This run uses the IHP SG13G2 PDK with a modified .lib file. The gates' delay, capacitance and power values were changed, so the results differ from those of the original IHP SG13G2. The other PDK files (.lef, .gds, wire RC) are unchanged.

===== config.mk =====
export PLATFORM = ihp-sg13g2
export DESIGN_NAME = pump_batch_controller
export DESIGN_NICKNAME = d
export VERILOG_FILES = /design/src/rtl/pump_pkg.sv /design/src/rtl/pump_batch_controller_btn_debounce.sv /design/src/rtl/pump_batch_controller.sv
export SDC_FILE = /design/constraint.sdc
export NUM_CORES = 1
export LEC_CHECK = 0
export BUFFER_PORTS_ARGS = -buffer_cell sg13g2_buf_2
export CAP_MARGIN = 10
export CORE_MARGIN = 22
export CORE_UTILIZATION = 64
export DETAILED_ROUTE_END_ITERATION = 6
export LIB_FILES = /design/modified/sg13g2_stdcell_typ_1p20V_25C.lib
export PLACE_DENSITY = 0.95
export SLEW_MARGIN = 20
export SYNTH_ARGS = -nofsm -noshare
export SYNTH_HDL_FRONTEND = slang
export SYNTH_HIERARCHICAL = 1
export SYNTH_SLANG_ARGS = --single-unit
export TNS_END_PERCENT = 20

===== constraint.sdc =====
create_clock -name clk -period 2.77 [get_ports clk]
set_input_delay 0.1385 -clock clk [delete_from_list [all_inputs] [get_ports clk]]
set_output_delay 0.1385 -clock clk [all_outputs]
set_load 0.01 [all_outputs]

===== src/rtl/pump_pkg.sv =====
// Shared definitions for the preset-volume pump controller: state encodings,
// accumulator step size and default timing parameters.
`timescale 1ns/1ps
package pump_pkg;

    typedef enum logic [2:0] {
        S_IDLE  = 3'd0,
        S_ARM   = 3'd1,
        S_PUMP  = 3'd2,
        S_DONE  = 3'd3,
        S_FAULT = 3'd4
    } pump_state_t;

    localparam int VOL_STEP            = 50;
    localparam int DEBOUNCE_CYCLES_DEF = 20000;
    localparam int STALL_CYCLES_DEF    = 4000000;

endpackage


===== src/rtl/pump_batch_controller_btn_debounce.sv =====
// Button conditioner: 2-FF synchronizer, stable-sample debounce counter and
// a one-cycle pulse on the debounced rising edge.
`timescale 1ns/1ps
module btn_debounce
    import pump_pkg::*;
#(
    parameter int DEBOUNCE_CYCLES = DEBOUNCE_CYCLES_DEF
) (
    input  logic clk,
    input  logic rst_n,
    input  logic i_btn,
    output logic o_pulse
);

    localparam int                CNT_W    = $clog2(DEBOUNCE_CYCLES + 1);
    localparam logic [CNT_W-1:0]  CNT_LAST = CNT_W'(DEBOUNCE_CYCLES - 1);

    logic [1:0]       r_sync;
    logic [CNT_W-1:0] r_cnt;
    logic             r_level;
    logic             r_pulse;

    // The counter only runs while the synchronized sample disagrees with the
    // accepted level; any agreeing sample restarts the run.
    always_ff @(posedge clk) begin
        if (!rst_n) begin
            r_sync  <= 2'b00;
            r_cnt   <= '0;
            r_level <= 1'b0;
            r_pulse <= 1'b0;
        end else begin
            r_sync  <= {r_sync[0], i_btn};
            r_pulse <= 1'b0;
            if (r_sync[1] == r_level) begin
                r_cnt <= '0;
            end else if (r_cnt == CNT_LAST) begin
                r_cnt   <= '0;
                r_level <= r_sync[1];
                r_pulse <= r_sync[1];
            end else begin
                r_cnt <= r_cnt + 1'b1;
            end
        end
    end

    assign o_pulse = r_pulse;

endmodule


===== src/rtl/pump_batch_controller.sv =====
// Preset-volume dispense controller: drives the pump relay and accumulator
// clear, stops at the latched target, with tank-low interlock and stall watchdog.
`timescale 1ns/1ps
module pump_batch_controller
    import pump_pkg::*;
#(
    parameter int DEBOUNCE_CYCLES = DEBOUNCE_CYCLES_DEF,
    parameter int STALL_CYCLES    = STALL_CYCLES_DEF,
    parameter int VOL_W           = 16
) (
    input  logic             clk,
    input  logic             rst_n,
    input  logic             btn_start,
    input  logic             btn_stop,
    input  logic [VOL_W-1:0] preset_vol,
    input  logic             tank_low,
    input  logic [VOL_W-1:0] thetichdabom,
    output logic             relay_manual,
    output logic             vol_clr,
    output logic             busy,
    output logic             done,
    output logic             fault,
    output logic [2:0]       state
);

    localparam int                STALL_W    = $clog2(STALL_CYCLES + 1);
    localparam logic [STALL_W-1:0] STALL_LAST = STALL_W'(STALL_CYCLES - 1);

    logic             w_start_p;
    logic             w_stop_p;
    logic             w_start_ok;
    pump_state_t      w_state_nxt;

    pump_state_t      r_state;
    logic [VOL_W-1:0] r_target;
    logic [VOL_W-1:0] r_vol_prev;
    logic [STALL_W-1:0] r_stall;
    logic             r_relay;
    logic             r_vol_clr;
    logic             r_busy;
    logic             r_done;
    logic             r_fault;

    btn_debounce #(.DEBOUNCE_CYCLES(DEBOUNCE_CYCLES)) u_start_db (
        .clk     (clk),
        .rst_n   (rst_n),
        .i_btn   (btn_start),
        .o_pulse (w_start_p)
    );

    btn_debounce #(.DEBOUNCE_CYCLES(DEBOUNCE_CYCLES)) u_stop_db (
        .clk     (clk),
        .rst_n   (rst_n),
        .i_btn   (btn_stop),
        .o_pulse (w_stop_p)
    );

    assign w_start_ok = w_start_p && (preset_vol != '0) && !tank_low;

    always_comb begin
        w_state_nxt = r_state;
        case (r_state)
            S_IDLE:  if (w_start_ok) w_state_nxt = S_ARM;
            S_ARM:   w_state_nxt = S_PUMP;
            S_PUMP: begin
                if (tank_low)                        w_state_nxt = S_FAULT;
                else if (thetichdabom >= r_target)   w_state_nxt = S_DONE;
                else if (w_stop_p)                   w_state_nxt = S_IDLE;
                else if (r_stall == STALL_LAST)      w_state_nxt = S_FAULT;
            end
            S_DONE: begin
                if (w_stop_p)        w_state_nxt = S_IDLE;
                else if (w_start_ok) w_state_nxt = S_ARM;
            end
            S_FAULT: if (w_stop_p && !tank_low) w_state_nxt = S_IDLE;
            default: w_state_nxt = S_IDLE;
        endcase
    end

    // Outputs are decoded from the next state so they change on the same edge
    // as the state register and stay glitch-free Moore outputs.
    always_ff @(posedge clk) begin
        if (!rst_n) begin
            r_state    <= S_IDLE;
            r_target   <= '0;
            r_vol_prev <= '0;
            r_stall    <= '0;
            r_relay    <= 1'b0;
            r_vol_clr  <= 1'b0;
            r_busy     <= 1'b0;
            r_done     <= 1'b0;
            r_fault    <= 1'b0;
        end else begin
            r_state    <= w_state_nxt;
            r_relay    <= (w_state_nxt == S_PUMP);
            r_vol_clr  <= (w_state_nxt == S_ARM);
            r_busy     <= (w_state_nxt == S_ARM) || (w_state_nxt == S_PUMP);
            r_done     <= (w_state_nxt == S_DONE);
            r_fault    <= (w_state_nxt == S_FAULT);
            r_vol_prev <= thetichdabom;
            if (w_state_nxt == S_ARM) r_target <= preset_vol;
            // Stall run restarts on PUMP entry and on every volume movement.
            if ((r_state != S_PUMP) || (thetichdabom != r_vol_prev)) begin
                r_stall <= '0;
            end else if (r_stall != STALL_LAST) begin
                r_stall <= r_stall + 1'b1;
            end
        end
    end

    assign relay_manual = r_relay;
    assign vol_clr      = r_vol_clr;
    assign busy         = r_busy;
    assign done         = r_done;
    assign fault        = r_fault;
    assign state        = r_state;

endmodule


===== ihp-sg13g2_excerpts/config.mk =====
# Some lines of ihp-sg13g2/config.mk
# The design's config.mk overrides what is set with ?=.
export DONT_USE_CELLS += \
sg13g2_lgcp_1 \
sg13g2_sighold \
sg13g2_slgcp_1 \
sg13g2_dfrbp_2
export IO_PLACER_V ?= Metal2
export IO_PLACER_H ?= Metal3
export MIN_ROUTING_LAYER    ?= Metal2
export MAX_ROUTING_LAYER    ?= Metal5

===== ihp-sg13g2_excerpts/tech.lef =====
# Some lines of ihp-sg13g2/lef/sg13g2_tech.lef
LAYER Metal2
  TYPE ROUTING ;
  DIRECTION VERTICAL ;
  PITCH 0.48 ;
  WIDTH 0.20 ;
END Metal2
LAYER Metal3
  TYPE ROUTING ;
  DIRECTION HORIZONTAL ;
  PITCH 0.42 ;
  WIDTH 0.20 ;
END Metal3
LAYER Metal4
  TYPE ROUTING ;
  DIRECTION VERTICAL ;
  PITCH 0.48 ;
  WIDTH 0.20 ;
END Metal4
LAYER Metal5
  TYPE ROUTING ;
  DIRECTION HORIZONTAL ;
  PITCH 0.42 ;
  WIDTH 0.20 ;
END Metal5
# Some lines of ihp-sg13g2/lef/sg13g2_stdcell.lef
SITE CoreSite
  CLASS CORE ;
  SIZE 0.48 BY 3.78 ;
END CoreSite

===== ihp-sg13g2_excerpts/setRC.tcl =====
# Some lines of ihp-sg13g2/setRC.tcl
# Resistance in kohm and capacitance in pF, per um of wire. Final timing uses extracted values instead.
set_layer_rc -layer Metal2 -resistance 2.53519E-03 -capacitance 1.69121E-04
set_layer_rc -layer Metal3 -resistance 1.54329E-03 -capacitance 1.82832E-04
set_layer_rc -layer Metal4 -resistance 6.31424E-04 -capacitance 1.66454E-04
set_layer_rc -layer Metal5 -resistance 6.84051E-04 -capacitance 8.57431E-05
set_wire_rc -signal -resistance 2.07259E-03 -capacitance 1.73072E-04
set_wire_rc -clock -resistance 2.48603E-03 -capacitance 1.44812E-04

===== ihp-sg13g2_excerpts/modified/cells.lib =====
/* Modified .lib (not the original IHP SG13G2 values) */
/* Excerpt of the modified library that the flow read. It holds, for a selection of cell families,
   the type with the most total area after synthesis of run 1. It also covers part of the worst
   setup path after synthesis of run 1. Some of that path's arcs have their delay table, with only
   the index points near the path's slews and loads. Where several tables fit an arc's edges, the
   slowest sets its delay; tables that set no delay on this path are left out. The other tables are
   samples, cut to their first index points. Everything else is left out. */
/* /design/modified/sg13g2_stdcell_typ_1p20V_25C.lib (modified) */
library (sg13g2_stdcell_typ_1p20V_25C) {
  delay_model : table_lookup;
  capacitive_load_unit (1,pf);
  leakage_power_unit : "1pW";
  time_unit : "1ns";
  voltage_unit : "1V";
  nom_voltage : 1.2;
  power_lut_template (POWER_7x7ds1) {
    variable_1 : input_transition_time;
    variable_2 : total_output_net_capacitance;
  }
  lu_table_template (TIMING_DELAY_7x7ds1) {
    variable_1 : input_net_transition;
    variable_2 : total_output_net_capacitance;
  }
  power_lut_template (passive_POWER_7x1ds1) {
    variable_1 : input_transition_time;
  }
  cell (sg13g2_a21oi_1) {
    area : 9.072;
    cell_leakage_power : 92.7264;
    pin (Y) {
      direction : "output";
      function : "!((A1*A2)+B1)";
    }
    pin (A1) {
      direction : "input";
      capacitance : 0.00334545;
    }
    pin (A2) {
      direction : "input";
      capacitance : 0.00338493;
    }
    pin (B1) {
      direction : "input";
      capacitance : 0.0031949;
    }
  }
  cell (sg13g2_a221oi_1) {
    area : 14.5152;
    pin (Y) {
      direction : "output";
      function : "!((A1*A2)+(B1*B2)+C1)";
      timing () {
        related_pin : "B1";
        timing_sense : negative_unate;
        timing_type : combinational;
        when : "(A1 * !A2 * B2 * !C1)";
        cell_rise (TIMING_DELAY_7x7ds1) {
          index_1 ("0.0186, 0.0966");
          index_2 ("0.001, 0.0234");
          values ( \
            "0.0868464, 0.269571", \
            "0.111116, 0.296615" \
          );
        }
      }
    }
    pin (A1) {
      direction : "input";
      capacitance : 0.00329287;
    }
    pin (A2) {
      direction : "input";
      capacitance : 0.00333274;
    }
    pin (B1) {
      direction : "input";
      capacitance : 0.00324623;
    }
    pin (B2) {
      direction : "input";
      capacitance : 0.00335285;
    }
    pin (C1) {
      direction : "input";
      capacitance : 0.00317005;
    }
  }
  cell (sg13g2_and2_1) {
    area : 9.072;
    cell_leakage_power : 141.738;
    pin (X) {
      direction : "output";
      function : "(A*B)";
      timing () {
        related_pin : "B";
        timing_sense : positive_unate;
        timing_type : combinational;
        cell_rise (TIMING_DELAY_7x7ds1) {
          index_1 ("0.0186, 0.0966");
          index_2 ("0.001, 0.0234, 0.039");
          values ( \
            "0.061652, 0.121545, 0.159468", \
            "0.0885503, 0.14913, 0.187102" \
          );
        }
      }
    }
    pin (A) {
      direction : "input";
      capacitance : 0.00272054;
    }
    pin (B) {
      direction : "input";
      capacitance : 0.00271365;
    }
  }
  cell (sg13g2_buf_1) {
    area : 7.2576;
    cell_leakage_power : 101.492;
    pin (X) {
      direction : "output";
      function : "A";
    }
    pin (A) {
      direction : "input";
      capacitance : 0.002535;
    }
  }
  cell (sg13g2_buf_8) {
    area : 23.5872;
    pin (X) {
      direction : "output";
      function : "A";
      timing () {
        related_pin : "A";
        timing_sense : positive_unate;
        timing_type : combinational;
        cell_fall (TIMING_DELAY_7x7ds1) {
          index_1 ("0.0186, 0.0966, 0.174");
          index_2 ("0.001, 0.1872, 0.312");
          values ( \
            "0.0491718, 0.100296, 0.128156", \
            "0.0781544, 0.130222, 0.158129", \
            "0.0974509, 0.151206, 0.179125" \
          );
        }
      }
    }
    pin (A) {
      direction : "input";
      capacitance : 0.00959367;
    }
  }
  cell (sg13g2_dfrbpq_1) {
    area : 48.9888;
    cell_leakage_power : 398.202;
    pin (Q) {
      direction : "output";
      function : "IQ";
      timing () {
        related_pin : "CLK";
        timing_sense : non_unate;
        timing_type : rising_edge;
        cell_rise (TIMING_DELAY_7x7ds1) {
          index_1 ("0.0186, 0.0966");
          index_2 ("0.001, 0.0234");
          values ( \
            "0.168817, 0.23928", \
            "0.209394, 0.280478" \
          );
        }
      }
    }
    pin (CLK) {
      direction : "input";
      capacitance : 0.00307434;
      internal_power () {
        rise_power (passive_POWER_7x1ds1) {
          index_1 ("0.0186, 0.0966");
          values ( \
            "0.010384, 0.0100209" \
          );
        }
      }
    }
    pin (D) {
      direction : "input";
      capacitance : 0.00157578;
    }
    pin (RESET_B) {
      direction : "input";
      capacitance : 0.00564619;
    }
    ff (IQ,IQN) {
      clear : "RESET_B'";
      clocked_on : "CLK";
      next_state : "D";
    }
  }
  cell (sg13g2_inv_1) {
    area : 5.4432;
    cell_leakage_power : 54.8128;
    pin (Y) {
      direction : "output";
      function : "!(A)";
      timing () {
        related_pin : "A";
        timing_sense : negative_unate;
        timing_type : combinational;
        cell_rise (TIMING_DELAY_7x7ds1) {
          index_1 ("0.0186, 0.0966, 0.174");
          index_2 ("0.001, 0.0234, 0.039");
          values ( \
            "0.0131614, 0.054334, 0.0820077", \
            "0.0254934, 0.0815226, 0.110299", \
            "0.031654, 0.103059, 0.135192" \
          );
        }
      }
    }
    pin (A) {
      direction : "input";
      capacitance : 0.00275275;
    }
  }
  cell (sg13g2_mux2_1) {
    area : 18.144;
    cell_leakage_power : 251.266;
    pin (X) {
      direction : "output";
      function : "(!S*A0)+(S*A1)";
      timing () {
        related_pin : "S";
        timing_sense : negative_unate;
        timing_type : combinational;
        when : "(A0 * !A1)";
        cell_rise (TIMING_DELAY_7x7ds1) {
          index_1 ("0.0186, 0.0966");
          index_2 ("0.001, 0.0234");
          values ( \
            "0.0704928, 0.11273", \
            "0.0908064, 0.133107" \
          );
        }
      }
    }
    pin (A0) {
      direction : "input";
      capacitance : 0.00236347;
    }
    pin (A1) {
      direction : "input";
      capacitance : 0.00245192;
    }
    pin (S) {
      direction : "input";
      capacitance : 0.00429276;
    }
  }
  cell (sg13g2_nand3_1) {
    area : 9.072;
    cell_leakage_power : 102.878;
    pin (Y) {
      direction : "output";
      function : "!(A*B*C)";
      timing () {
        related_pin : "B";
        timing_sense : negative_unate;
        timing_type : combinational;
        cell_fall (TIMING_DELAY_7x7ds1) {
          index_1 ("0.0186, 0.0966");
          index_2 ("0.001, 0.0234");
          values ( \
            "0.0367872, 0.130164", \
            "0.0547176, 0.153915" \
          );
        }
      }
    }
    pin (A) {
      direction : "input";
      capacitance : 0.00270698;
    }
    pin (B) {
      direction : "input";
      capacitance : 0.00282892;
    }
    pin (C) {
      direction : "input";
      capacitance : 0.00280042;
    }
  }
  cell (sg13g2_nor2_1) {
    area : 7.2576;
    cell_leakage_power : 53.9003;
    pin (Y) {
      direction : "output";
      function : "!(A+B)";
      timing () {
        related_pin : "A";
        timing_sense : negative_unate;
        timing_type : combinational;
        cell_rise (TIMING_DELAY_7x7ds1) {
          index_1 ("0.0186, 0.0966");
          index_2 ("0.001, 0.0234, 0.039");
          values ( \
            "0.0264272, 0.108938, 0.165498", \
            "0.0413347, 0.128545, 0.185296" \
          );
        }
      }
      internal_power () {
        related_pin : "B";
        rise_power (POWER_7x7ds1) {
          index_1 ("0.0186, 0.0966");
          index_2 ("0.001, 0.0234, 0.039");
          values ( \
            "0.0013741, 0.00163111, 0.00163265", \
            "0.00132278, 0.0014753, 0.00149715" \
          );
        }
      }
    }
    pin (A) {
      direction : "input";
      capacitance : 0.00328393;
    }
    pin (B) {
      direction : "input";
      capacitance : 0.00315258;
    }
  }
  cell (sg13g2_o21ai_1) {
    area : 9.072;
    cell_leakage_power : 79.7832;
    pin (Y) {
      direction : "output";
      function : "!((A1+A2)*B1)";
      timing () {
        related_pin : "A1";
        timing_sense : negative_unate;
        timing_type : combinational;
        cell_rise (TIMING_DELAY_7x7ds1) {
          index_1 ("0.0186, 0.0966");
          index_2 ("0.001, 0.0234, 0.039");
          values ( \
            "0.0641678, 0.214682, 0.317745", \
            "0.0915344, 0.245791, 0.349125" \
          );
        }
      }
    }
    pin (A1) {
      direction : "input";
      capacitance : 0.00354013;
    }
    pin (A2) {
      direction : "input";
      capacitance : 0.00350763;
    }
    pin (B1) {
      direction : "input";
      capacitance : 0.00337011;
    }
  }
  cell (sg13g2_or2_1) {
    area : 9.072;
    cell_leakage_power : 95.3628;
    pin (X) {
      direction : "output";
      function : "(A+B)";
    }
    pin (A) {
      direction : "input";
      capacitance : 0.00254281;
    }
    pin (B) {
      direction : "input";
      capacitance : 0.00236603;
    }
  }
  cell (sg13g2_or4_1) {
    area : 14.5152;
    pin (X) {
      direction : "output";
      function : "(A+B+C+D)";
      timing () {
        related_pin : "A";
        timing_sense : positive_unate;
        timing_type : combinational;
        cell_fall (TIMING_DELAY_7x7ds1) {
          index_1 ("0.0186, 0.0966, 0.174");
          index_2 ("0.001, 0.0234, 0.039");
          values ( \
            "0.139744, 0.204969, 0.235766", \
            "0.159383, 0.224592, 0.255929", \
            "0.173549, 0.239228, 0.270301" \
          );
        }
      }
    }
    pin (A) {
      direction : "input";
      capacitance : 0.00266549;
    }
    pin (B) {
      direction : "input";
      capacitance : 0.00257206;
    }
    pin (C) {
      direction : "input";
      capacitance : 0.00253832;
    }
    pin (D) {
      direction : "input";
      capacitance : 0.00245376;
    }
  }
  cell (sg13g2_tiehi) {
    area : 7.2576;
    cell_leakage_power : 39.4849;
    pin (L_HI) {
      direction : "output";
      function : "1";
    }
  }
  cell (sg13g2_xnor2_1) {
    area : 14.5152;
    cell_leakage_power : 122.703;
    pin (Y) {
      direction : "output";
      function : "!(A^B)";
      timing () {
        related_pin : "A";
        timing_sense : non_unate;
        timing_type : combinational;
        cell_rise (TIMING_DELAY_7x7ds1) {
          index_1 ("0.0186, 0.0966");
          index_2 ("0.001, 0.0234");
          values ( \
            "0.0435169, 0.149132", \
            "0.0655502, 0.174866" \
          );
        }
      }
      internal_power () {
        related_pin : "B";
        rise_power (POWER_7x7ds1) {
          index_1 ("0.0186, 0.0966");
          index_2 ("0.001, 0.0234, 0.039");
          values ( \
            "0.00636373, 0.00633728, 0.0061929", \
            "0.00609398, 0.0062201, 0.00618945" \
          );
        }
      }
    }
    pin (A) {
      direction : "input";
      capacitance : 0.00550935;
    }
    pin (B) {
      direction : "input";
      capacitance : 0.00498654;
    }
  }
}

The following results are with the modified .lib, not the original.
# The excerpt's cells in the synthesized netlist of run 1

Instances and area:

| cell             | count | total area (um^2) |
|---|---|---|
| dfrbpq_1         | 99    | 4849.9 |
| xnor2_1          | 54    | 783.8 |
| nor2_1           | 74    | 537.1 |
| and2_1           | 42    | 381.0 |
| nand3_1          | 23    | 208.7 |
| mux2_1           | 11    | 199.6 |
| inv_1            | 28    | 152.4 |
| o21ai_1          | 13    | 117.9 |
| a21oi_1          | 11    | 99.8 |
| buf_1            | 12    | 87.1 |
| a221oi_1         | 5     | 72.6 |
| or2_1            | 4     | 36.3 |
| buf_8            | 1     | 23.6 |
| tiehi            | 3     | 21.8 |
| or4_1            | 1     | 14.5 |
| other types (16) | 136   | 1496.8 |
| total            | 517   | 9082.8 |

# Worst setup path after synthesis of run 1, arc by arc

Ideal clock, no wire load.

Path kind: reg-to-reg
Clock arrival at the launching flip-flop: 0.0000 ns

Arcs:

| cell     | timing arc | edges      | input slew (ns) | load capacitance (pF) | arc delay (ns) | arrival at the output (ns) |
|---|---|---|---|---|---|---|
| dfrbpq_1 | CLK->Q     | rise->rise | 0.0000          | 0.0113                | 0.1914         | 0.1914 |
| nand3_1  | B->Y       | rise->fall | 0.0611          | 0.0125                | 0.0960         | 0.2874 |
| or2_1    | A->X       | fall->fall | 0.0880          | 0.0060                | 0.1000         | 0.3874 |
| or4_1    | A->X       | fall->fall | 0.0280          | 0.0151                | 0.1831         | 0.5705 |
| a221oi_1 | B1->Y      | fall->rise | 0.0605          | 0.0194                | 0.2510         | 0.8215 |
| nand2_2  | B->Y       | rise->fall | 0.2794          | 0.0392                | 0.1456         | 0.9671 |
| buf_8    | A->X       | fall->fall | 0.1069          | 0.0416                | 0.0921         | 1.0592 |
| mux2_1   | S->X       | fall->rise | 0.0264          | 0.0028                | 0.0759         | 1.1351 |
| and2_1   | B->X       | rise->rise | 0.0202          | 0.0016                | 0.0637         | 1.1988 |

Arrival time: 1.1988 ns
Data required time: 2.6450 ns
Setup slack: 1.4462 ns

The following results are with the modified .lib, not the original.
==> flow_summary.yaml, run 1 <==
power_and_ir_drop:
  p_int_w: 0.00230
  p_leak_nw: 199
  p_clk_frac: 0.296
  switching_power_w: 0.000438
  swShare: 0.160
  peakVddDrop_v: 0.00534
  p_per_area_nw_per_um2: 255
  seq_power_share: 0.672
  p_comb_frac: 0.032
cells_and_area:
  postLayoutCoreUtil: 0.768
  n_antenna_cell: 0
  nNetsFinal: 715
  area_growth_pct: 18.0
  fin_cells: 689
  fillers: 543
  layout-drive-gt1-share: 0.122
logic_synthesis:
  ys_types: 31
  syn_area_um2: 9080
  yosysSeqAreaShare: 0.534
  yosysWarnings: 5
  ys_top_cells_by_area: "dfrbpq_1 53%, xnor2_1 8.6%, nor2_1 5.9%"
  yosys.area.top_type: "dfrbpq_1"
  yosys.area.top_type_share: 0.534
  syn_area_per_cell_um2: 17.6
  synth_seq_cells: 99
  synthCells: 517
  synthFlopType: "dfrbpq_1"
die:
  num_io_pins: 45
  initial_core_util: 0.651
  die_width_um: 163
  design.core.area_um2: 13900
  fp.dieH_um: 163
  dieArea_um2: 26600
  nWellTaps: 0
  std_cell_rows: 31
sta:
  drv_fanout: 1
  holdWs_ps: 19.5
  setup_ws_ps: 1010
  min_period_ps: 1760
  worstMarginPinSlew_ps: 375
  min_period_over_period: 0.636
  rsz0062_at_grt: "false"
  setup_viol: 0
  fmax_mhz: 568
  maxSlewViolCount: 0
  finalHoldViolCount: 0
  setup-tns-final_ps: 0
  fin_skew_ps: 4.51
  maxSlewHeadroom: 0.851
routing:
  ant_nets: 0
  drt-vias-per-instance: 5.67
  drtPass1Iterations: 4
  wl_per_cell_um: 22.5
  vias: 3908
  drc_errors: 0
  drt_iter0_markers: 266
  wl_um: 15500
run:
  maxCapViolCount: 0
min_path:
  holdCritPathClass: "in -> reg"
  hold_path_end: "r_vol_prev[3]"
  hold_depth: 3
  holdCritStartpoint: "thetichdabom[3]"
worst_setup_path:
  cp_slowest_stage_delay_ps: 340
  ff2ff_path_depth: 9
  cp_data_arrival_time_ps: 1900
  start_kind: "flip-flop"
  setup.worst_path.end_class: "flip-flop"
  path_cells: "nand3_1, or2_1, or4_1, a221oi_1, nand2_2, buf_1, buf_1, mux2_2, and2_1"
  slowest_stage: "a221oi_1"
  worstSetupPathType: "reg -> reg"
  critPathMaxFanout: 8
  rr_endpoint: "r_target[7]"
  cpMostUsedCell: "buf_1"
  required_ps: 2910
  r2r-start: "r_stall[3]"
  reg2reg_slack_ps: 1010
  cp_num_buf_inv: 2
  cpLargestDelayFamily: "simple AND/OR/NAND/NOR gates"
clocking:
  cts.path.max_buffers: 2
  cts.sink_count: 99
  cts_inserted_buffers: 17
  cts_htree_levels: 4
  clockRootBuffer: "buf_4"
  tritoncts: "built"
  path_clk_slew_ps: 30
  clk_latency_ps: 270
placed_design:
  dp.final_hpwl_um: 11900
  io_buffers: 44
  pre_cts_ws_ps: 1080
  gp_congestion: 0.490
  dp.cells: 655
status:
  violations: "fanout limit"
  status: "finished, violations left"
global_routing:
  grt_overflow_total: 0
  first_global_vias: 3889
  grt_max_degree: 17
  grt_usage: 0.0803
  grt_pass1_wl_um: 24100
  grt_antenna_before_repair: 0
-- cells in the final DEF (no fill, tap or decap), types with 2 or more instances in the layout --
| master | synthesis | routed |
|---|---|---|
| dfrbpq_1 | 99 | 99 |
| tiehi | 3 | 99 |
| nor2_1 | 74 | 74 |
| buf_2 | 2 | 57 |
| xnor2_1 | 54 | 54 |
| and2_1 | 42 | 42 |
| inv_1 | 28 | 28 |
| nand3_1 | 23 | 23 |
| nand4_1 | 19 | 19 |
| nor3_1 | 17 | 17 |
| xor2_1 | 17 | 17 |
| nor4_1 | 16 | 16 |
| buf_8 | 1 | 16 |
| nand2_1 | 15 | 15 |
| nor2b_1 | 15 | 15 |
| o21ai_1 | 13 | 13 |
| buf_1 | 12 | 13 |
| nand2b_1 | 12 | 12 |
| a21oi_1 | 11 | 11 |
| mux2_1 | 11 | 11 |
| mux2_2 | 7 | 7 |
| a221oi_1 | 5 | 5 |
| and3_1 | 5 | 5 |
| or2_1 | 4 | 4 |
| dlygate4sd3_1 | 0 | 4 |
| a22oi_1 | 3 | 3 |
| nand3b_1 | 2 | 2 |
| a21o_1 | 2 | 2 |
| and4_2 | 2 | 2 |
-- final cells by class --
class / instances / area [um^2] / share of cell area
Tie cell: 99 / 719 / 0.0670
Timing Repair Buffer: 61 / 559 / 0.0521
Multi-Input combinational cell: 372 / 3930 / 0.367
Clock buffer: 30 / 510 / 0.0476
Sequential cell: 99 / 4850 / 0.452
Inverter: 28 / 152 / 0.0142
-- synthesized netlist by cell type, types with 4 or more instances --
| master | instances |
|---|---|
| dfrbpq_1 | 99 |
| nor2_1 | 74 |
| xnor2_1 | 54 |
| and2_1 | 42 |
| inv_1 | 28 |
| nand3_1 | 23 |
| nand4_1 | 19 |
| nor3_1 | 17 |
| xor2_1 | 17 |
| nor4_1 | 16 |
| nand2_1 | 15 |
| nor2b_1 | 15 |
| o21ai_1 | 13 |
| buf_1 | 12 |
| nand2b_1 | 12 |
| a21oi_1 | 11 |
| mux2_1 | 11 |
| mux2_2 | 7 |
| a221oi_1 | 5 |
| and3_1 | 5 |
| or2_1 | 4 |
-- logic make-up after synthesis --
kind of cell | count (synthesis) | synth area share
flops | 99 | 0.534
xor+xnor | 71 | 0.113
simple gates | 249 | 0.244
compound gates | 34 | 0.0383
mux | 18 | 0.0374
buf+inv | 43 | 0.0310
other cells | 3 | 0.00240
-- power groups by stage --
stage	clock network [W]	logic (W)	registers, W
after detailed placement	0	0.0000793	0.00185
after global routing	0.000871	0.0000982	0.00184
final	0.000811	0.0000881	0.00184
after global placement	0	0.0000766	0.00185
after CTS	0.000827	0.0000827	0.00184
after floorplan	0	0.0000448	0.00185
-- worst min-delay path: stages --
cell and delay, ps:
buf_2 60, inv_1 30, nor2_1 20
-- metal layers --
layer | vias up | wire length [um] | GRT usage
Metal1 | 2039 | - | -
Metal2 | 1728 | 9050 | 0.231
Metal3 | 141 | 5670 | 0.103
Metal4 | 0 | 792 | 0.00364
Metal5 | - | 0 | 0
-- how the worst max path moves through the flow --
stage	start	endpoint	slack (ps)	cells after the start
2_1_floorplan	r_stall[3]	r_target[14]	1450	8
3_3_place_gp	r_stall[3]	r_target[13]	1220	9
3_5_place_dp	r_stall[3]	r_target[7]	1080	9
4_1_cts	r_stall[3]	r_target[7]	1040	9
5_1_grt	r_stall[3]	r_target[7]	900	9
6_report	r_stall[3]	r_target[7]	1010	9
-- metrics by stage --
| stage | cell area, um^2 | power [W] |
|---|---|---|
| 2_1_floorplan | 9780 | 0.00190 |
| 3_3_place_gp | 10100 | 0.00193 |
| 3_5_place_dp | 10100 | 0.00193 |
| 4_1_cts | 10700 | 0.00275 |
| 5_1_grt | 10700 | 0.00281 |
| 6_report | 10700 | 0.00274 |
-- timing repair --
item,in CTS,in global routing
gates resized for setup,0,0
hold buffers,3,1
hold endpoints to repair,3,1
setup buffers,0,0
-- sequential cells by signal, indices dropped and copies added (netlist names), 2 cells and up --
signal	flops
r_target	16
u_start_db/r_cnt	15
u_stop_db/r_sync	2
state	3
r_vol_prev	16
r_stall	22
u_stop_db/r_cnt	15
u_start_db/r_sync	2
(Power assumes the default switching activity.)
==> run 2, diff against run 1 <==
--- a/config.mk
+++ b/config.mk
@@ -8,10 +8,10 @@
 export BUFFER_PORTS_ARGS = -buffer_cell sg13g2_buf_2
 export CAP_MARGIN = 10
 export CORE_MARGIN = 22
-export CORE_UTILIZATION = 64
+export CORE_UTILIZATION = 53
 export DETAILED_ROUTE_END_ITERATION = 6
 export LIB_FILES = /design/modified/sg13g2_stdcell_typ_1p20V_25C.lib
-export PLACE_DENSITY = 0.95
+export PLACE_DENSITY = 0.87
 export SLEW_MARGIN = 20
 export SYNTH_ARGS = -nofsm -noshare
 export SYNTH_HDL_FRONTEND = slang
==> constraint.sdc (replaced) <==
create_clock -name clk -period 1.6 [get_ports clk]
set_input_delay 0.08 -clock clk [delete_from_list [all_inputs] [get_ports clk]]
set_output_delay 0.08 -clock clk [all_outputs]
set_load 0.01 [all_outputs]
The following results are with the modified .lib, not the original.
==> run 2 against run 1 <==
Against the previous run: the flow still finishes with violations (fanout limit); via count rose by 1.0%; non-clock buffer count is 26 higher; global-route usage shrank 1.0 points; critical path type unchanged; largest power group unchanged; setup slack got worse by 900 ps; total power up 74%; die area up 15%; sequential power rose by 73%; register-to-register slack got worse by 900 ps; utilization decreased by 11 points.
==> flow_summary.yaml, run 2 (same netlist as run 1, synthesis figures left out) <==
clocking:
  tritoncts: "built"
  cts_resized: 0
  clockRootBuffer: "buf_4"
  cts.sink_count: 99
  cts_htree_levels: 4
  path_clk_slew_ps: 30
  clk_latency_ps: 270
  cts_inserted_buffers: 17
  cts.path.max_buffers: 2
global_routing:
  grt_antenna_before_repair: 0
  first_global_vias: 3991
  grt_usage: 0.0700
  grt_pass1_wl_um: 25000
  grt_max_degree: 17
  grt_overflow_total: 0
sta:
  min_period_ps: 1490
  holdWs_ps: 26.4
  maxSlewViolCount: 0
  rsz0062_at_grt: "false"
  fmax_mhz: 673
  maxSlewHeadroom: 0.862
  worstMarginPinSlew_ps: 345
  min_period_over_period: 0.929
  drv_fanout: 1
  setup_viol: 0
  fin_skew_ps: 6.71
  setup-tns-final_ps: 0
  finalHoldViolCount: 0
placed_design:
  dp.final_hpwl_um: 11200
  place_area_um2: 10200
  gp_congestion: 0.508
  io_buffers: 44
  dp.cells: 657
cells_and_area:
  n_antenna_cell: 0
  largest_reg_flops: 22
  fillers: 758
  postLayoutCoreUtil: 0.663
  area_growth_pct: 22.5
  reg_top3: "r_stall: 22 flops, r_target: 16 flops, r_vol_prev: 16 flops"
  final_cell_area_um2: 11100
  nNetsFinal: 741
  final_cell_mix: "99 x dfrbpq_1, 99 x tiehi, 74 x nor2_1"
  seqCellArea_um2: 4850
  multi_input_area_um2: 3930
  fin_cells: 715
  largest-register: "r_stall"
  layout-drive-gt1-share: 0.117
worst_setup_path:
  path_cells: "nand3_1, or2_1, or4_1, a221oi_1, nand2_2, buf_1, mux2_2, and2_1"
  cp_num_buf_inv: 1
  worstSetupPathType: "reg -> reg"
  ff2ff_path_depth: 8
  reg2reg_slack_ps: 110
  critPathMaxFanout: 8
  cp_slowest_stage_delay_ps: 230
  start_kind: "flip-flop"
  setup.worst_path.end_class: "flip-flop"
  required_ps: 1740
  cpLargestDelayFamily: "simple AND/OR/NAND/NOR gates"
  cp_data_arrival_time_ps: 1630
  slowest_stage: "dfrbpq_1"
  r2r-start: "r_stall[3]"
  rr_endpoint: "r_target[11]"
  worstSetupPathDepth: 8
power_and_ir_drop:
  peakVddDrop_v: 0.00649
  p_leak_nw: 305
  p_per_area_nw_per_um2: 429
min_path:
  hold_path_end: "r_target[14]"
  hold_depth: 3
  holdCritStartpoint: "preset_vol[14]"
  holdCritPathClass: "in -> reg"
run:
  maxCapViolCount: 0
die:
  fp.dieH_um: 175
  die_width_um: 175
  design.core.area_um2: 16800
  num_io_pins: 45
  nWellTaps: 0
  dieArea_um2: 30600
  std_cell_rows: 34
  initial_core_util: 0.541
routing:
  drt-vias-per-instance: 5.52
  drtPass1Iterations: 4
  drc_errors: 0
  ant_nets: 0
  vias: 3947
  wl_um: 15600
  drt_iter0_markers: 264
  wl_per_cell_um: 21.8
status:
  violations: "fanout limit"
  status: "finished, violations left"
[run 2: how the worst max path moves through the flow]
stage | from | endpoint | slack [ps]
finish | r_stall[3] | r_target[11] | 110
global route | r_stall[3] | r_target[11] | 30
CTS | r_stall[3] | r_target[11] | 170
detailed placement | r_stall[3] | r_target[11] | 180
global placement | r_stall[3] | r_target[12] | 230
floorplan | r_stall[3] | r_target[14] | 280
[run 2: worst min-delay path, cell delays in order]
cell and delay, ps:
buf_2 50, mux2_1 70, and2_1 60
[run 2: repair_timing]
item / CTS / global route
hold buffers: 22 / 6
setup buffers: 0 / 0
endpoints found under the hold margin: 20 / 6
[run 2: per-stage QoR]
stage / setup WS (ps) / total power, W
floorplan: 276 / 0.00328
global placement: 231 / 0.00334
detailed placement: 179 / 0.00334
CTS: 174 / 0.00478
global route: 31.8 / 0.00491
finish: 114 / 0.00477
[run 2: final cells by class]
cell class,count,area share
flip-flops and latches,99,0.436
multi-input cells,372,0.353
repair buffers,87,0.0868
tie cells,99,0.0646
clock buffers,30,0.0458
inverters,28,0.0137
[run 2: power breakdown]
group / switching [W] / internal (W)
Sequential: 0.00000831 / 0.00317
Combinational: 0.000105 / 0.0000784
Clock: 0.000655 / 0.000752
[run 2: per-layer routing]
layer	routed length [um]	vias to the layer above	global-route usage	share of wire
Metal5	7	-	0	0.00045
Metal4	830	2	0.00104	0.053
Metal3	5630	144	0.0926	0.36
Metal2	9090	1708	0.199	0.58
Metal1	-	2093	-	-
==> run 3, diff against run 2 <==
==> constraint.sdc (replaced) <==
create_clock -name clk -period 1.6 [get_ports clk]
set_input_delay 0.32 -clock clk [delete_from_list [all_inputs] [get_ports clk]]
set_output_delay 0.32 -clock clk [all_outputs]
set_load 0.01 [all_outputs]
The following results are with the modified .lib, not the original.
==> run 3 against run 2 <==
Against the previous run: the run still ends with fanout limit unresolved; combinational power is 22% lower; critical path depth unchanged; clock skew grew 0.74 ps; worst hold slack improved by 160 ps; cell area decreased by 4.1%; critical endpoint is now r_target[13]; largest power group unchanged.
==> flow_summary.yaml, run 3 (same netlist as run 1, synthesis figures left out) <==
status:
  status: "finished, violations left"
  violations: "fanout limit"
clocking:
  cts_setup_buffers: 0
  cts.sink_count: 99
  cts.path.max_buffers: 2
  tritoncts: "built"
  clk_latency_ps: 270
  cts_htree_levels: 4
  cts_resized: 0
  cts_hold_buf: 0
  path_clk_slew_ps: 30
  clockRootBuffer: "buf_4"
  cts_inserted_buffers: 17
worst_setup_path:
  worstSetupPathType: "reg -> reg"
  required_ps: 1740
  crit_end: "r_target[13]"
  cp_slowest_stage_delay_ps: 210
  cp_num_buf_inv: 1
  worstSetupPathDepth: 8
  crit_path_start: "r_stall[4]"
  cp_data_arrival_time_ps: 1530
  cpLargestDelayFamily: "simple AND/OR/NAND/NOR gates"
  rr_endpoint: "r_target[13]"
  slowest_stage: "dfrbpq_1"
  ff2ff_path_depth: 8
  r2r-start: "r_stall[4]"
  setup.worst_path.end_class: "flip-flop"
  start_kind: "flip-flop"
  critPathMaxFanout: 8
  path_cells: "nand3_1, or2_1, or4_1, a221oi_1, nand2_2, buf_2, mux2_2, and2_1"
  reg2reg_slack_ps: 210
die:
  initial_core_util: 0.541
  dieArea_um2: 30600
  fp.dieH_um: 175
  std_cell_rows: 34
  die_width_um: 175
  design.core.area_um2: 16800
  nWellTaps: 0
  num_io_pins: 45
global_routing:
  grt_antenna_before_repair: 0
  grt_overflow_total: 0
  grt_max_degree: 17
  first_global_vias: 3804
  grt_pass1_wl_um: 23300
  grt_usage: 0.0653
routing:
  drtPass1Iterations: 4
  wl_per_cell_um: 21.0
  drt_iter0_markers: 172
  ant_nets: 0
  drt-vias-per-instance: 5.48
  wl_um: 14400
  drc_errors: 0
  vias: 3768
sta:
  drv_fanout: 1
  fmax_mhz: 722
  maxSlewHeadroom: 0.870
  maxSlewViolCount: 0
  rsz0062_at_grt: "false"
  setup_viol: 0
  finalHoldViolCount: 0
  min_period_over_period: 0.866
  setup-tns-final_ps: 0
  holdWs_ps: 187
  min_period_ps: 1390
  fin_skew_ps: 7.45
  worstMarginPinSlew_ps: 326
placed_design:
  io_buffers: 44
  gp_congestion: 0.507
  place_area_um2: 10200
  dp.final_hpwl_um: 11400
cells_and_area:
  nNetsFinal: 713
  postLayoutCoreUtil: 0.636
  layout-drive-gt1-share: 0.125
  n_antenna_cell: 0
  multi_input_area_um2: 3930
  fillers: 833
  final_cell_mix: "99 x dfrbpq_1, 99 x tiehi, 74 x nor2_1"
  seqCellArea_um2: 4850
  largest_reg_flops: 22
  final_cell_area_um2: 10700
  largest-register: "r_stall"
  area_growth_pct: 17.5
  reg_top3: "r_stall: 22 flops, r_target: 16 flops, r_vol_prev: 16 flops"
power_and_ir_drop:
  peakVddDrop_v: 0.00845
  total_power_w: 0.00473
  p_leak_nw: 312
  p_per_area_nw_per_um2: 444
min_path:
  holdCritPathClass: "in -> reg"
run:
  maxCapViolCount: 0
run 3: through the flow:
step                      cells  setup slack (ps)
after floorplan             613               276
after global placement      657               250
after detailed placement    657               211
after CTS                   687               197
after global routing        687               109
final                       687               214
run 3: area by class of cell:
| class | count | share of cell area |
|---|---|---|
| timing repair buffer | 59 | 0.0479 |
| clock buffer | 30 | 0.0478 |
| inverter | 28 | 0.0143 |
| tie | 99 | 0.0673 |
| sequential | 99 | 0.454 |
| multi-input combinational | 372 | 0.368 |
run 3: power breakdown:
group          switching (W)  internal (W)
Sequential        0.00000752       0.00317
Clock               0.000657      0.000752
Combinational      0.0000952     0.0000480
run 3: per-layer routing:
metal | up-vias | track usage | routed length (um)
Metal1 | 2038 | - | -
Metal2 | 1628 | 0.181 | 8600
Metal3 | 102 | 0.0912 | 5350
Metal4 | 0 | 0 | 451
Metal5 | - | 0 | 0
run 3: worst min path at each step:
stage | slack [ps] | depth (start not counted) | from | to
2_1_floorplan | 260 | 1 | u_start_db/r_sync[0] | u_start_db/r_sync[1]
3_3_place_gp | 260 | 1 | u_start_db/r_sync[0] | u_start_db/r_sync[1]
3_5_place_dp | 260 | 1 | u_start_db/r_sync[0] | u_start_db/r_sync[1]
4_1_cts | 170 | 2 | btn_start | u_start_db/r_sync[0]
5_1_grt | 160 | 2 | btn_stop | u_stop_db/r_sync[0]
6_report | 190 | 2 | btn_start | u_start_db/r_sync[0]
